[config.mk]
export PLATFORM = asap7
export DESIGN_NAME = load_store_unit
export DESIGN_NICKNAME = d
export VERILOG_FILES = /design/src/rtl/load_store_unit.sv
export SDC_FILE = /design/constraint.sdc
export NUM_CORES = 1
export LEC_CHECK = 0
export ABC_AREA = 0
export BUFFER_PORTS_ARGS = -buffer_cell BUFx2_ASAP7_75t_R
export CORE_UTILIZATION = 38
export CORNER = WC
export CTS_CLUSTER_SIZE = 8
export DETAILED_ROUTE_END_ITERATION = 6
export SLEW_MARGIN = 20
export SYNTH_ARGS = -nofsm -noshare
export SYNTH_HDL_FRONTEND = slang
export SYNTH_SLANG_ARGS = --single-unit
[constraint.sdc]
# times in ps, capacitances in fF
create_clock -name clk -period 1040 [get_ports clk]
set_input_delay 208 -clock clk [delete_from_list [all_inputs] [get_ports clk]]
set_output_delay 208 -clock clk [all_outputs]
set_load 1 [all_outputs]
[src/rtl/load_store_unit.sv]
// Load/store unit: multi-cycle initiator between execute and a word-addressed data_mem.
// Ports: core req/op/addr/wdata in, ready/done/err/rdata out; mem_* drive data_mem, mem_read_data back.
module load_store_unit #(
    parameter int ADDR_WIDTH = 32,
    parameter int DATA_WIDTH = 32
) (
    input  logic                  clk,
    input  logic                  rst,
    input  logic                  req,
    input  logic [3:0]            op,
    input  logic [ADDR_WIDTH-1:0] addr,
    input  logic [DATA_WIDTH-1:0] wdata,
    output logic                  ready,
    output logic                  done,
    output logic                  err,
    output logic [DATA_WIDTH-1:0] rdata,
    output logic                  mem_read_en,
    output logic                  mem_write_en,
    output logic [ADDR_WIDTH-1:0] mem_addr,
    output logic [DATA_WIDTH-1:0] mem_write_data,
    input  logic [DATA_WIDTH-1:0] mem_read_data
);

    typedef enum logic [2:0] {
        S_IDLE,
        S_READ,
        S_WRITE,
        S_DONE,
        S_ERR
    } state_e;

    state_e                state_q;
    state_e                acc_state_d;
    logic [3:0]            op_q;
    logic [ADDR_WIDTH-1:0] addr_q;
    logic [DATA_WIDTH-1:0] wdata_q;
    logic [DATA_WIDTH-1:0] word_q;
    logic [DATA_WIDTH-1:0] rdata_q;

    logic                  op_ok;
    logic                  align_ok;
    logic [7:0]            byte_lane;
    logic [15:0]           half_lane;
    logic [DATA_WIDTH-1:0] load_d;
    logic [DATA_WIDTH-1:0] merge_d;
    logic                  rd_act;
    logic                  wr_act;

    // Legality of the incoming request, judged on the raw inputs at accept.
    always_comb begin
        op_ok    = 1'b0;
        align_ok = 1'b0;
        case (op[2:0])
            3'b000: begin
                op_ok    = 1'b1;
                align_ok = 1'b1;
            end
            3'b100: begin
                op_ok    = !op[3];
                align_ok = 1'b1;
            end
            3'b001: begin
                op_ok    = 1'b1;
                align_ok = !addr[0];
            end
            3'b101: begin
                op_ok    = !op[3];
                align_ok = !addr[0];
            end
            3'b011: begin
                op_ok    = 1'b1;
                align_ok = (addr[1:0] == 2'b00);
            end
            default: begin
                op_ok    = 1'b0;
                align_ok = 1'b0;
            end
        endcase
    end

    // Only word stores skip the read; sub-word stores need the old word.
    always_comb begin
        if (!(op_ok && align_ok)) begin
            acc_state_d = S_ERR;
        end else if (op[3] && (op[1:0] == 2'b11)) begin
            acc_state_d = S_WRITE;
        end else begin
            acc_state_d = S_READ;
        end
    end

    // Big-endian lanes: offset 0 is the most significant byte.
    always_comb begin
        case (addr_q[1:0])
            2'd0:    byte_lane = mem_read_data[31:24];
            2'd1:    byte_lane = mem_read_data[23:16];
            2'd2:    byte_lane = mem_read_data[15:8];
            default: byte_lane = mem_read_data[7:0];
        endcase
        half_lane = addr_q[1] ? mem_read_data[15:0] : mem_read_data[31:16];
    end

    // op_q[2] selects zero extension.
    always_comb begin
        case (op_q[1:0])
            2'b00:   load_d = {{24{byte_lane[7] & ~op_q[2]}}, byte_lane};
            2'b01:   load_d = {{16{half_lane[15] & ~op_q[2]}}, half_lane};
            default: load_d = mem_read_data;
        endcase
    end

    always_comb begin
        merge_d = word_q;
        if (op_q[1:0] == 2'b11) begin
            merge_d = wdata_q;
        end else if (op_q[0]) begin
            if (addr_q[1]) begin
                merge_d[15:0] = wdata_q[15:0];
            end else begin
                merge_d[31:16] = wdata_q[15:0];
            end
        end else begin
            case (addr_q[1:0])
                2'd0:    merge_d[31:24] = wdata_q[7:0];
                2'd1:    merge_d[23:16] = wdata_q[7:0];
                2'd2:    merge_d[15:8]  = wdata_q[7:0];
                default: merge_d[7:0]   = wdata_q[7:0];
            endcase
        end
    end

    always_ff @(posedge clk) begin
        if (rst) begin
            state_q <= S_IDLE;
            op_q    <= 4'd0;
            addr_q  <= '0;
            wdata_q <= '0;
            word_q  <= '0;
            rdata_q <= '0;
        end else begin
            unique case (state_q)
                S_READ: begin
                    if (op_q[3]) begin
                        word_q  <= mem_read_data;
                        state_q <= S_WRITE;
                    end else begin
                        rdata_q <= load_d;
                        state_q <= S_DONE;
                    end
                end
                S_WRITE: begin
                    state_q <= S_DONE;
                end
                default: begin
                    // IDLE, DONE and ERR all accept a new request.
                    if (req) begin
                        op_q    <= op;
                        addr_q  <= addr;
                        wdata_q <= wdata;
                        state_q <= acc_state_d;
                    end else begin
                        state_q <= S_IDLE;
                    end
                end
            endcase
        end
    end

    // Gating by rst keeps a reset in WRITE from committing a store.
    assign rd_act = !rst && (state_q == S_READ);
    assign wr_act = !rst && (state_q == S_WRITE);

    assign ready          = rst || (state_q == S_IDLE) ||
                            (state_q == S_DONE) || (state_q == S_ERR);
    assign done           = !rst && ((state_q == S_DONE) || (state_q == S_ERR));
    assign err            = !rst && (state_q == S_ERR);
    assign rdata          = rdata_q;
    assign mem_read_en    = rd_act;
    assign mem_write_en   = wr_act;
    assign mem_addr       = (rd_act || wr_act) ?
                            {addr_q[ADDR_WIDTH-1:2], 2'b00} : '0;
    assign mem_write_data = wr_act ? merge_d : '0;

endmodule

# --- Word-level counts from Yosys, hierarchy flattened ---
# Index checks and enable logic that the tools add are counted.
op_classes:
  n_eq_ne: 13
  mux: 20
  n_bitwise: 5
  n_reduce_logical: 28
ops:
  columns: ["operator", "n"]
  rows:
  - ["two-way mux 32 bit", 4]
  - ["one-hot mux 32 bit (2 select lines)", 1]
  - ["two-way mux 16 bit", 3]
  - ["two-way mux 8 bit", 4]
  - ["one-hot mux 8 bit (3 select lines)", 1]
  - ["equality test 3 x 2 -> 1 bit (second input constant)", 3]
  - ["equality test 3 bit (second input constant)", 3]
  - ["OR reduction 2 bit", 4]
  - ["equality test 2 bit (second input constant)", 3]
  - ["equality test 3 x 1 -> 1 bit (second input constant)", 2]
  - ["logical AND 1 bit", 6]
  - ["logical NOT 2 bit", 3]
  - ["logical NOT 3 bit", 2]
  - ["two-way mux 3 bit", 2]
  - ["one-hot mux 3 bit (2 select lines)", 1]
  - ["AND reduction 2 bit", 3]
  - ["OR reduction 3 bit", 2]
  - ["logical OR 1 bit", 5]
  - ["equality test 2 x 1 -> 1 bit (second input constant)", 2]
  - ["logical NOT 1 bit", 3]
  - ["NOT 1 bit", 3]
  - ["one-hot mux 1 bit (3 select lines)", 1]
  - ["AND 1 bit", 2]
  - ["two-way mux 2 bit", 1]
  - ["other kinds (2)", 2]
word_totals:
  register_bits: 135
  inputBits: 103
  output_inout_bits: 101
  wordCells: 72

# --- Logic depth before layout (Yosys ltp) ---
# Gate-level depths: netlist of run 1.
depth:
  depth_word: 7
  ltp_mapped: 7
  ltp_nobuf: 4

# --- Worst setup path after synthesis of run 1 ---
# OpenSTA, ideal clock, no wires.
synth_timing:
  kind: "input -> output"
  startpoint: "input port rst"
  endpoint: "output port mem_write_data[16]"
  arrival_ps: 431.5
  required_ps: 832.0
  setup_slack_ps: 400.5
  cell_stages: 5
  n_path_buf: 3
  cell_sequence: "BUFx2 -> NOR2x1 -> BUFx2 -> OA211x2 -> BUFx2"
synth_between:
  elab_chain_cells: 3
synth_rtl:
  columns: ["element", "line", "text"]
  rows:
  - ["start: declaration", "8", "input logic rst,"]
  - ["logical NOT 1 bit", "171", "assign wr_act = !rst && (state_q == S_WRITE);"]
  - ["logical AND 1 bit", "171", null]
  - ["two-way mux 32 bit", "182", "assign mem_write_data = wr_act ? merge_d : '0;"]
  - ["end: declaration", "20", "output logic [DATA_WIDTH-1:0] mem_write_data,"]
# No other way between the ends.

# --- Worst setup path after layout of run 1 ---
layout_timing:
  startpoint: "register addr_q[1]"
  endpoint: "output port mem_write_data[14]"
layout_between:
  elab_chain_cells: 5
  elab_cells_between_ends: 6
  classes_between: "eq/ne: 1; mux: 5"
layout_rtl:
  columns: ["element", "line", "text"]
  rows:
  - ["start: declaration", "35", "logic [ADDR_WIDTH-1:0] addr_q;"]
  - ["start signal: assignment", "158", "addr_q <= addr;"]
  - ["equality test 2 bit", "123", "case (addr_q[1:0])"]
  - ["two-way mux 8 bit", "123", null]
  - ["two-way mux 32 bit (*)", "116", "end else if (op_q[0]) begin"]
  - ["two-way mux 32 bit (*)", "114", "if (op_q[1:0] == 2'b11) begin"]
  - ["two-way mux 32 bit (*)", "182", null]
# Every way passes the cells marked *; elsewhere a longest branch is shown, timed or not.

==> results.py, run 1 <==
metrics = {
    "clock_tree": {
        "tritoncts": "done",
        "clock_sinks": 135,
        "cts-root-to-sink-buffers": 2,
        "post_cts_setup_driven_buffer_insertion_count": 0,
        "hold_buffers": 0,
        "cts_inserted_buffers": 17,
        "clk_pin_slew_worst_setup_hold_paths_ps": 24,
        "post_cts_resized": 0,
        "cts.root.buffer_cell": "BUFx4_ASAP7_75t_R",
        "worst_skew_pair_latency_ps": 125,
        "clock_tree.htree_level_count": 4,
    },
    "finish": {
        "num-nets-final": 1126,
        "num_antenna_cells": 0,
        "sequential_cell_area_um2": 39.4,
        "area_delta_synth_final_pct": 7.39,
        "n_fill_cell": 1643,
        "layout.cells.non_filler": 1166,
        "drive_above_1_share_pct": 47.5,
        "multi_input_comb_area_um2": 59.4,
    },
    "setup_path": {
        "timing.critical_path.arrival_ps": 682,
        "r2r_end": "rdata[28]$_SDFFE_PP0P_",
        "timing.critical_path.cells": "INVx2 -> NAND2x1 -> OA211x2 -> OA21x2 -> BUFx2",
        "worst_r2r_path_depth": 4,
        "setup.reg_to_reg.worst_slack_ps": 475,
        "worst_path_largest_cell_delay_ps": 201,
        "timing.critical_path.from_type": "register",
        "critical_path.reg2reg.startpoint": "addr_q[1]$_SDFFE_PP0P_",
        "endpoint_kind": "output port",
        "cp.required_ps": 832,
        "slowest_cell_on_the_critical_path": "DFFHQNx3_ASAP7_75t_R",
        "criticalPathCategory": "register to output port",
        "critical_path.max_fanout": 48,
    },
    "floorplan": {
        "die_area_um2": 390,
        "placementRows": 65,
        "initial_util_pct": 38.5,
        "core_area_um2": 311,
        "die_width_um": 19.7,
        "pin_count": 204,
        "die_y_um": 19.7,
    },
    "global_route": {
        "grt_pass1_wl_um": 4280,
        "number_of_global_route_vias_before_repair": 7664,
        "grt_max_degree": 75,
        "track_usage_pct": 8.89,
        "grt-ovfl-total": 0,
    },
    "flow_run": {
        "cap_viol_max_count": 0,
    },
    "timing": {
        "hold_viol": 0,
        "max-slew-margin-rel_pct": 21.7,
        "fin_skew_ps": 7.79,
        "layout_worst_path_cycle_share_pct": 85.5,
        "period_minus_slack_ps": 890,
        "max_slew.worst_pin.slew_ps": 251,
        "finalSetupViolations": 0,
        "grt_setup_unrepaired": "no",
        "finalSetupTns_ps": 0,
        "postLayoutSetupSlackWorst_ps": 150,
        "top_achievable_clock_speed_ghz": 1.12,
        "slew_violations": 0,
        "fin_hold_ws_ps": 90.1,
    },
    "detailed_routing": {
        "wl_um": 2920,
        "detailroute.wirelength.m3_um": 1380,
        "detail_route.wirelength.m2_um": 1150,
        "drt-pass1-iter-count": 4,
        "routedWlPerCell_um": 2.51,
        "remaining_drc_errors": 0,
        "route.vias.total": 8639,
        "wl_m4_um": 285,
        "count_of_routing_violations_after_the_opening_detailed_route_iteration": 263,
        "ant_nets": 0,
        "vias_per_cell": 7.41,
    },
    "worst_hold_path": {
        "holdCritPathClass": "register to register",
        "hp-start": "rdata[14]$_SDFFE_PP0P_",
        "min_delay_worst_endpoint": "rdata[14]$_SDFFE_PP0P_",
        "hold_path_depth": 1,
    },
    "placed_design": {
        "dpl_hpwl_um": 2110,
        "pre_cts_slack_ps": 228,
        "dp.cells": 1126,
        "finalWeightedCongestion": 0.564,
        "port_buffers": 201,
    },
    "synthesis": {
        "syn_area_um2": 120,
        "synth.lib_cells_used.distinct": 33,
        "synth_warnings": 1,
        "postSynthAreaPerCell_um2": 0.121,
        "post_synthesis_register_bit_count": 135,
        "seq_total_area_yosys_pct": 32.9,
        "syn-instance-count": 990,
    },
    "run_status": {
        "outcome": "finished clean",
    },
    "power": {
        "worst_ir_drop_vdd_mv": 0.997,
        "total_leakage_power_nw": 1700,
        "total_power_mw": 0.390,
        "powerDensity_mw_per_mm2": 3030,
    },
}
worst max path at each step:
stage	start	end	slack, ps	cells after the start
5_1_grt	addr_q[1]$_SDFFE_PP0P_	mem_write_data[8]	132	5
4_1_cts	addr_q[1]$_SDFFE_PP0P_	mem_write_data[8]	161	5
2_1_floorplan	rst	mem_write_data[16]	400	5
3_3_place_gp	rst	mem_write_data[17]	235	4
3_5_place_dp	rst	mem_write_data[3]	228	4
6_report	addr_q[1]$_SDFFE_PP0P_	mem_write_data[14]	150	5
critical path, delay by kind of cell, from the launching register on:
family                 cells  cell delay (ps)
buffers and inverters      2              159
and+or+nand+nor            1               74
AOI/OAI and AO/OA          2              109
DFF                        1              201
power by group:
part / leakage (nW) / internal (mW) / switching [mW]
registers: 367 / 0.141 / 0.0142
logic: 1220 / 0.0494 / 0.0499
clock network: 114 / 0.0784 / 0.0547
flip-flops by register name, indices dropped and copies added, names as in the netlist:
register,flops
word_q,32
rdata,32
addr_q,32
op_q,4
state_q,3
wdata_q,32
synthesized netlist by cell type:
cell                  count  area, um^2
AND3x1_ASAP7_75t_R       18        1.57
AND2x2_ASAP7_75t_R        9       0.787
OR2x2_ASAP7_75t_R         1      0.0875
NOR2x1_ASAP7_75t_R       62        5.42
OR3x1_ASAP7_75t_R        32        2.80
AND4x1_ASAP7_75t_R        1       0.102
OAI21x1_ASAP7_75t_R      10        1.17
NAND2x1_ASAP7_75t_R     125        10.9
NAND3x1_ASAP7_75t_R       1       0.160
BUFx6f_ASAP7_75t_R       14        2.04
BUFx4f_ASAP7_75t_R        6       0.700
OA211x2_ASAP7_75t_R     153        17.8
AOI221x1_ASAP7_75t_R     13        2.65
NAND2x2_ASAP7_75t_R       2       0.292
TIELOx1_ASAP7_75t_R       1      0.0437
BUFx2_ASAP7_75t_R       137        9.99
OAI22x1_ASAP7_75t_R       8        1.17
BUFx3_ASAP7_75t_R        47        4.11
BUFx12f_ASAP7_75t_R       2       0.525
AOI22x1_ASAP7_75t_R       7        1.02
AOI211x1_ASAP7_75t_R      1       0.175
OA22x2_ASAP7_75t_R        1       0.146
AO221x1_ASAP7_75t_R       1       0.146
INVx1_ASAP7_75t_R        77        3.37
INVx2_ASAP7_75t_R         2       0.117
AO22x1_ASAP7_75t_R        4       0.525
OR4x1_ASAP7_75t_R         4       0.408
AOI21x1_ASAP7_75t_R       5       0.583
XNOR2x1_ASAP7_75t_R       1       0.175
DFFHQNx1_ASAP7_75t_R    135        39.4
OA21x2_ASAP7_75t_R       61        6.23
OA31x2_ASAP7_75t_R        5        1.09
AO21x1_ASAP7_75t_R       44        3.85
per-stage QoR:
step           instance area [um^2]  utilization, %
2_1_floorplan                   120               -
3_3_place_gp                    122            39.2
3_5_place_dp                    122            39.2
4_1_cts                         127            41.0
5_1_grt                         128            41.3
6_report                        128            41.3
routing by layer:
layer / global-route usage, % / vias up / part of all wire (%)
M1: - / 3338 / -
M2: 20.0 / 4704 / 39
M3: 17.1 / 485 / 47
M4: 3.85 / 112 / 9.7
M5: 2.55 / 0 / 3.9
M6: 0 / 0 / 0
M7: 0 / - / 0
layout by cell type (no fill, tap or decap), types with 2 or more instances in the layout:
| cell type | n |
|---|---|
| OA211x2_ASAP7_75t_R | 153 |
| BUFx10_ASAP7_75t_R | 18 |
| DFFHQNx2_ASAP7_75t_R | 2 |
| AND3x1_ASAP7_75t_R | 18 |
| NOR2x1_ASAP7_75t_R | 62 |
| OA31x2_ASAP7_75t_R | 5 |
| INVx3_ASAP7_75t_R | 3 |
| OA21x2_ASAP7_75t_R | 61 |
| AOI21x1_ASAP7_75t_R | 5 |
| BUFx3_ASAP7_75t_R | 3 |
| BUFx2_ASAP7_75t_R | 207 |
| BUFx5_ASAP7_75t_R | 2 |
| TIELOx1_ASAP7_75t_R | 2 |
| INVx1_ASAP7_75t_R | 74 |
| AO21x1_ASAP7_75t_R | 43 |
| OR4x1_ASAP7_75t_R | 4 |
| BUFx6f_ASAP7_75t_R | 3 |
| NAND2x1_ASAP7_75t_R | 125 |
| INVx5_ASAP7_75t_R | 5 |
| AO22x1_ASAP7_75t_R | 4 |
| AND2x2_ASAP7_75t_R | 9 |
| BUFx4f_ASAP7_75t_R | 5 |
| AOI22x1_ASAP7_75t_R | 7 |
| AOI221x1_ASAP7_75t_R | 13 |
| OAI21x1_ASAP7_75t_R | 10 |
| DFFHQNx1_ASAP7_75t_R | 132 |
| NAND2x2_ASAP7_75t_R | 2 |
| OR3x1_ASAP7_75t_R | 32 |
| OAI22x1_ASAP7_75t_R | 8 |
| BUFx24_ASAP7_75t_R | 2 |
| INVx6_ASAP7_75t_R | 2 |
| INVx2_ASAP7_75t_R | 4 |
kinds of logic after synthesis:
| family | share of synthesized area, % |
|---|---|
| compound gates | 30.6 |
| buf+inv | 17.4 |
| simple gates | 18.9 |
| flops | 32.9 |
| xor+xnor | 0.146 |
| other cells | 0.0366 |
area by class of cell:
| class | count | area share (%) |
|---|---|---|
| Tap cell | 130 | 2.95 |
| Sequential cell | 135 | 30.7 |
| Timing Repair Buffer | 219 | 12.9 |
| Clock inverter | 10 | 0.749 |
| Multi-Input combinational cell | 569 | 46.2 |
| Tie cell | 2 | 0.0681 |
| Inverter | 79 | 2.77 |
| Clock buffer | 22 | 3.64 |
No activity file was read; power rests on OpenSTA's default activity.
==> run 2: changes to the inputs <==
--- a/config.mk
+++ b/config.mk
@@ -11,6 +11,7 @@
 export CORNER = WC
 export CTS_CLUSTER_SIZE = 8
 export DETAILED_ROUTE_END_ITERATION = 6
+export GPL_TIMING_DRIVEN = 0
 export SLEW_MARGIN = 20
 export SYNTH_ARGS = -nofsm -noshare
 export SYNTH_HDL_FRONTEND = slang
==> constraint.sdc (replaced) <==
# times in ps, capacitances in fF
create_clock -name clk -period 1040 [get_ports clk]
set_input_delay 104 -clock clk [delete_from_list [all_inputs] [get_ports clk]]
set_output_delay 104 -clock clk [all_outputs]
set_load 1 [all_outputs]
==> results.py, run 2 (same netlist as run 1, synthesis figures left out) <==
metrics = {
    "run_status": {
        "outcome": "finished clean",
    },
    "floorplan": {
        "die_width_um": 19.7,
        "core_area_um2": 311,
        "pin_count": 204,
        "placementRows": 65,
        "initial_util_pct": 38.5,
        "die_area_um2": 390,
        "die_y_um": 19.7,
    },
    "timing": {
        "top_achievable_clock_speed_ghz": 1.49,
        "fin_skew_ps": 6.58,
        "finalSetupViolations": 0,
        "period_minus_slack_ps": 671,
        "max_slew.worst_pin.slew_ps": 132,
        "grt_setup_unrepaired": "no",
        "finalSetupTns_ps": 0,
        "hold_viol": 0,
        "slew_violations": 0,
        "fin_hold_ws_ps": 18.4,
        "layout_worst_path_cycle_share_pct": 64.6,
        "max-slew-margin-rel_pct": 58.8,
    },
    "clock_tree": {
        "hold_buffers": 0,
        "clk_pin_slew_worst_setup_hold_paths_ps": 24,
        "post_cts_resized": 0,
        "post_cts_setup_driven_buffer_insertion_count": 0,
        "cts.root.buffer_cell": "BUFx4_ASAP7_75t_R",
        "cts-root-to-sink-buffers": 2,
        "cts_inserted_buffers": 17,
        "tritoncts": "done",
        "worst_skew_pair_latency_ps": 126,
        "clock_sinks": 135,
        "clock_tree.htree_level_count": 4,
    },
    "placed_design": {
        "placement.cell_area_um2": 138,
        "finalWeightedCongestion": 0.571,
        "dpl_hpwl_um": 2590,
        "port_buffers": 201,
        "dp.cells": 1322,
    },
    "setup_path": {
        "dominant_cell_type_by_count_on_the_critical_path": "BUFx2_ASAP7_75t_R",
        "critPathTopFamily": "buffers and inverters",
        "worst_path_largest_cell_delay_ps": 108,
        "critical_path.max_fanout": 10,
        "timing.critical_path.arrival_ps": 567,
        "cp.buffers_inverters": 4,
        "timing.critical_path.from_type": "register",
        "timing.critical_path.cells": "INVx1 -> OR3x1 -> NOR2x1 -> BUFx2 -> OA211x2 -> BUFx2 -> BUFx2",
        "criticalPathCategory": "register to output port",
        "endpoint_kind": "output port",
        "slowest_cell_on_the_critical_path": "DFFHQNx1_ASAP7_75t_R",
        "cp.required_ps": 936,
    },
    "worst_hold_path": {
        "holdCritPathClass": "input port to register",
    },
    "detailed_routing": {
        "detail_route.wirelength.m2_um": 1310,
        "drt-pass1-iter-count": 4,
        "route.vias.total": 9496,
        "routedWlPerCell_um": 2.44,
        "remaining_drc_errors": 0,
        "vias_per_cell": 7.01,
        "detailroute.wirelength.m3_um": 1530,
        "wl_um": 3300,
        "ant_nets": 0,
        "wl_m4_um": 325,
        "count_of_routing_violations_after_the_opening_detailed_route_iteration": 194,
    },
    "global_route": {
        "number_of_global_route_vias_before_repair": 8742,
        "track_usage_pct": 10.2,
        "grt_max_degree": 17,
        "grt_pass1_wl_um": 4850,
        "grt-ovfl-total": 0,
    },
    "finish": {
        "n_fill_cell": 1701,
        "num-nets-final": 1314,
        "area_delta_synth_final_pct": 21.1,
        "layout.cells.non_filler": 1354,
        "design_area_um2": 145,
        "multi_input_comb_area_um2": 59.3,
        "highest_count_cells_in_the_layout_ignoring_fill_and_taps": "BUFx2_ASAP7_75t_R, OA211x2_ASAP7_75t_R, DFFHQNx1_ASAP7_75t_R",
        "num_antenna_cells": 0,
        "sequential_cell_area_um2": 39.4,
        "layout_commonest_cell": "BUFx2_ASAP7_75t_R",
        "drive_above_1_share_pct": 55.0,
    },
    "flow_run": {
        "cap_viol_max_count": 0,
    },
    "power": {
        "total_leakage_power_nw": 2080,
        "powerDensity_mw_per_mm2": 2880,
        "worst_ir_drop_vdd_mv": 1.02,
    },
}
==> run 2: final cells by class <==
cell class                 instances  share of cell area, %
clock inverter                    10                   1.18
timing repair buffer             201                   10.1
multi-input combinational        569                   41.0
buffer                           206                   12.0
inverter                          79                   2.41
clock buffer                      22                   3.45
sequential                       135                   27.2
tie                                2                 0.0604
tap                              130                   2.62
==> run 2: routing by layer <==
layer  global-route usage [%]  share of wire [%]  vias to the layer above
M1                          -                  -                     3714
M2                       23.0                 40                     5074
M3                       19.9                 46                      574
M4                       3.93                9.8                      134
M5                       3.12                4.1                        0
M6                          0                  0                        0
M7                          0                  0                        -
==> run 2: report_power, final <==
part	internal, mW	leakage [nW]	total, mW	switching, mW
clock network	0.0856	125	0.143	0.0569
logic	0.0618	1590	0.122	0.0583
registers	0.141	365	0.153	0.0117
==> run 2: worst paths after layout <==
check,from,end,cells past startpoint,slack (ps)
min,req,state_q[1]$_SDFF_PP0_,3,18
max reg2reg,state_q[0]$_SDFF_PP0_,addr_q[13]$_SDFFE_PP0P_,6,622
min reg2reg,rdata[12]$_SDFFE_PP0P_,rdata[12]$_SDFFE_PP0P_,1,90
max,state_q[0]$_SDFF_PP0_,mem_write_data[18],7,369
==> run 2: worst min-delay path, delay by kind of cell <==
kind | cells | cell delay, ps
buffers and inverters | 1 | 27
and+or+nand+nor | 1 | 19
AOI/OAI and AO/OA | 1 | 14
==> run 2: through the flow <==
stage / power [mW] / util (%) / setup slack (ps)
floorplan: 0.251 / - / 585
global placement: 0.278 / 44.4 / 490
detailed placement: 0.278 / 44.4 / 493
CTS: 0.419 / 46.6 / 371
global route: 0.430 / 46.6 / 348
finish: 0.417 / 46.6 / 369
==> run 3: changes to the inputs <==
--- a/config.mk
+++ b/config.mk
@@ -5,7 +5,7 @@
 export SDC_FILE = /design/constraint.sdc
 export NUM_CORES = 1
 export LEC_CHECK = 0
-export ABC_AREA = 0
+export ABC_AREA = 1
 export BUFFER_PORTS_ARGS = -buffer_cell BUFx2_ASAP7_75t_R
 export CORE_UTILIZATION = 38
 export CORNER = WC
==> constraint.sdc (replaced) <==
# times in ps, capacitances in fF
create_clock -name clk -period 610 [get_ports clk]
set_input_delay 61 -clock clk [delete_from_list [all_inputs] [get_ports clk]]
set_output_delay 61 -clock clk [all_outputs]
set_load 1 [all_outputs]
==> results.py, run 3 <==
metrics = {
    "run_status": {
        "outcome": "finished clean",
    },
    "worst_hold_path": {
        "hold_path_depth": 4,
        "holdCritPathClass": "input port to register",
    },
    "setup_path": {
        "timing.critical_path.arrival_ps": 518,
        "worst_r2r_path_depth": 6,
        "cp.required_ps": 549,
        "timing.critical_path.cells": "INVx1 -> AND3x2 -> NAND2x1 -> BUFx3 -> BUFx4f -> AOI21x1 -> BUFx2",
        "critPathTopFamily": "buffers and inverters",
        "timing.critical_path.from_type": "register",
        "critical_path.max_fanout": 10,
        "critical_path_cell_count": 7,
        "slowest_cell_on_the_critical_path": "DFFHQNx1_ASAP7_75t_R",
        "cp.buffers_inverters": 4,
        "worst_path_largest_cell_delay_ps": 86,
        "criticalPathCategory": "register to output port",
        "endpoint_kind": "output port",
    },
    "detailed_routing": {
        "wl_um": 3010,
        "routedWlPerCell_um": 2.13,
        "remaining_drc_errors": 0,
        "wl_m4_um": 269,
        "detail_route.wirelength.m2_um": 1240,
        "detailroute.wirelength.m3_um": 1390,
        "route.vias.total": 9430,
        "ant_nets": 0,
        "drt-pass1-iter-count": 3,
        "count_of_routing_violations_after_the_opening_detailed_route_iteration": 174,
        "vias_per_cell": 6.66,
    },
    "synthesis": {
        "synth-async-reset-ratio_pct": 0,
        "syn_area_um2": 114,
        "area_share_of_the_leading_cell_type_in_the_synthesized_netlist_pct": 34.4,
        "seq_total_area_yosys_pct": 34.4,
        "synth_warnings": 1,
        "synth.area.top_cells": "DFFHQNx1_ASAP7_75t_R, AOI21x1_ASAP7_75t_R, NOR2x1_ASAP7_75t_R, AO21x1_ASAP7_75t_R, OAI21x1_ASAP7_75t_R",
        "synth_top_cells_by_count": "AOI21x1_ASAP7_75t_R, DFFHQNx1_ASAP7_75t_R, INVx1_ASAP7_75t_R",
        "postSynthAreaPerCell_um2": 0.129,
        "synth.lib_cells_used.distinct": 30,
        "synth_ff_type": "DFFHQNx1_ASAP7_75t_R",
        "synth_most_common_cell": "AOI21x1_ASAP7_75t_R",
        "syn-instance-count": 884,
        "synth_top_area_cell": "DFFHQNx1_ASAP7_75t_R",
        "post_synthesis_register_bit_count": 135,
    },
    "finish": {
        "layout_commonest_cell": "BUFx2_ASAP7_75t_R",
        "num-nets-final": 1380,
        "highest_count_cells_in_the_layout_ignoring_fill_and_taps": "BUFx2_ASAP7_75t_R, AOI21x1_ASAP7_75t_R, DFFHQNx1_ASAP7_75t_R",
        "num_antenna_cells": 0,
        "area_delta_synth_final_pct": 32.9,
        "layout.cells.non_filler": 1416,
        "n_fill_cell": 1673,
        "drive_above_1_share_pct": 40.7,
    },
    "timing": {
        "finalSetupTns_ps": 0,
        "max-slew-margin-rel_pct": 51.7,
        "layout_worst_path_cycle_share_pct": 94.9,
        "period_minus_slack_ps": 579,
        "max_slew.worst_pin.slew_ps": 155,
        "fin_skew_ps": 8.19,
        "hold_viol": 0,
        "top_achievable_clock_speed_ghz": 1.73,
        "finalSetupViolations": 0,
        "slew_violations": 0,
        "grt_setup_unrepaired": "no",
    },
    "clock_tree": {
        "worst_skew_pair_latency_ps": 125,
        "clock_tree.htree_level_count": 4,
        "clock_sinks": 135,
        "cts_inserted_buffers": 17,
        "cts.root.buffer_cell": "BUFx4_ASAP7_75t_R",
        "tritoncts": "done",
        "clk_pin_slew_worst_setup_hold_paths_ps": 24,
        "cts-root-to-sink-buffers": 2,
    },
    "global_route": {
        "grt_pass1_wl_um": 4570,
        "number_of_global_route_vias_before_repair": 9035,
        "track_usage_pct": 9.87,
        "grt-ovfl-total": 0,
        "grt_max_degree": 17,
    },
    "floorplan": {
        "die_area_um2": 374,
        "die_width_um": 19.3,
        "placementRows": 63,
        "core_area_um2": 294,
        "die_y_um": 19.3,
        "pin_count": 204,
        "initial_util_pct": 38.9,
    },
    "power": {
        "worst_ir_drop_vdd_mv": 2.08,
        "total_leakage_power_nw": 1910,
        "powerDensity_mw_per_mm2": 4570,
    },
    "placed_design": {
        "finalWeightedCongestion": 0.606,
        "dp.cells": 1211,
        "port_buffers": 200,
        "dpl_hpwl_um": 2400,
    },
    "flow_run": {
        "cap_viol_max_count": 0,
    },
}
==> run 3: changes by cell type in the layout (fill, tap and decap cells not counted), moves of 34 or more <==
| cell | change |
|---|---|
| OA21x2_ASAP7_75t_R | -34 |
| BUFx2_ASAP7_75t_R | +61 |
| OA211x2_ASAP7_75t_R | -153 |
| OAI21x1_ASAP7_75t_R | +59 |
| NAND2x1_ASAP7_75t_R | -96 |
| AO21x1_ASAP7_75t_R | +48 |
| NOR2x1_ASAP7_75t_R | +37 |
| AOI21x1_ASAP7_75t_R | +152 |
==> run 3: power by group <==
part | internal, mW | leakage (nW) | switching [mW]
clock | 0.149 | 123 | 0.0914
sequential | 0.240 | 365 | 0.0186
combinational | 0.0850 | 1430 | 0.108
total | 0.474 | 1910 | 0.218
==> run 3: layout make-up <==
class	count	area, um^2	area share, %
clock buffer	24	5.28	3.47
buffer	71	7.61	5.01
inverter	111	5.02	3.30
clock inverter	8	1.40	0.921
timing repair buffer	374	27.3	17.9
tap	126	3.67	2.42
tie	2	0.0875	0.0576
multi-input combinational	565	62.2	41.0
sequential	135	39.4	25.9
==> run 3: kinds of logic (layout without fill, tap and decap cells) <==
kind of cell           Yosys count  count (layout)  share of synthesized area [%]
other                            1               2                         0.0383
AND/OR/NAND/NOR                168             168                           13.8
flip-flops                     135             135                           34.4
buffers and inverters          183             588                           11.1
AO/OA/AOI/OAI                  397             397                           40.7
==> run 3: metrics by stage <==
step           setup slack [ps]  cell area, um^2  power [mW]  util, %  hold WS [ps]
6_report                   30.8              152       0.694     51.7          2.00
5_1_grt                    3.85              152       0.715     51.7         0.217
4_1_cts                    20.9              151       0.696     51.4          1.03
3_5_place_dp                150              133       0.445     45.1          78.7
3_3_place_gp                149              133       0.445     45.1          78.0
2_1_floorplan               223              114       0.403        -          70.3
==> run 3: tightest hold or removal path, stage by stage <==
cell	delay [ps]
BUFx2_ASAP7_75t_R	24
BUFx2_ASAP7_75t_R	30
NOR2x1_ASAP7_75t_R	17
AOI211x1_ASAP7_75t_R	15
==> run 3: path summary, 6_finish.rpt <==
path                             end  slack, ps               startpoint
max               mem_write_data[12]         31    state_q[1]$_SDFF_PP0_
min          word_q[12]$_SDFFE_PP0P_          2        mem_read_data[12]
max reg2reg   rdata[27]$_SDFFE_PP0P_        218     op_q[0]$_SDFFE_PP0P_
min reg2reg  wdata_q[9]$_SDFFE_PP0P_         79  wdata_q[9]$_SDFFE_PP0P_
==> run 3: repair_timing <==
item | in CTS | in global routing
hold buffers | 164 | 10
resized for setup | 0 | 2
setup endpoints to repair | 0 | 12
endpoints found under the hold margin | 116 | 14
setup buffers | 0 | 0
==> run 3: layer usage <==
layer	up-vias	track usage, %	part of all wire, %
M1	3755	-	-
M2	5065	23.0	41
M3	490	19.1	46
M4	120	3.73	8.9
M5	0	2.41	3.7
M6	0	0	0
M7	-	0	0
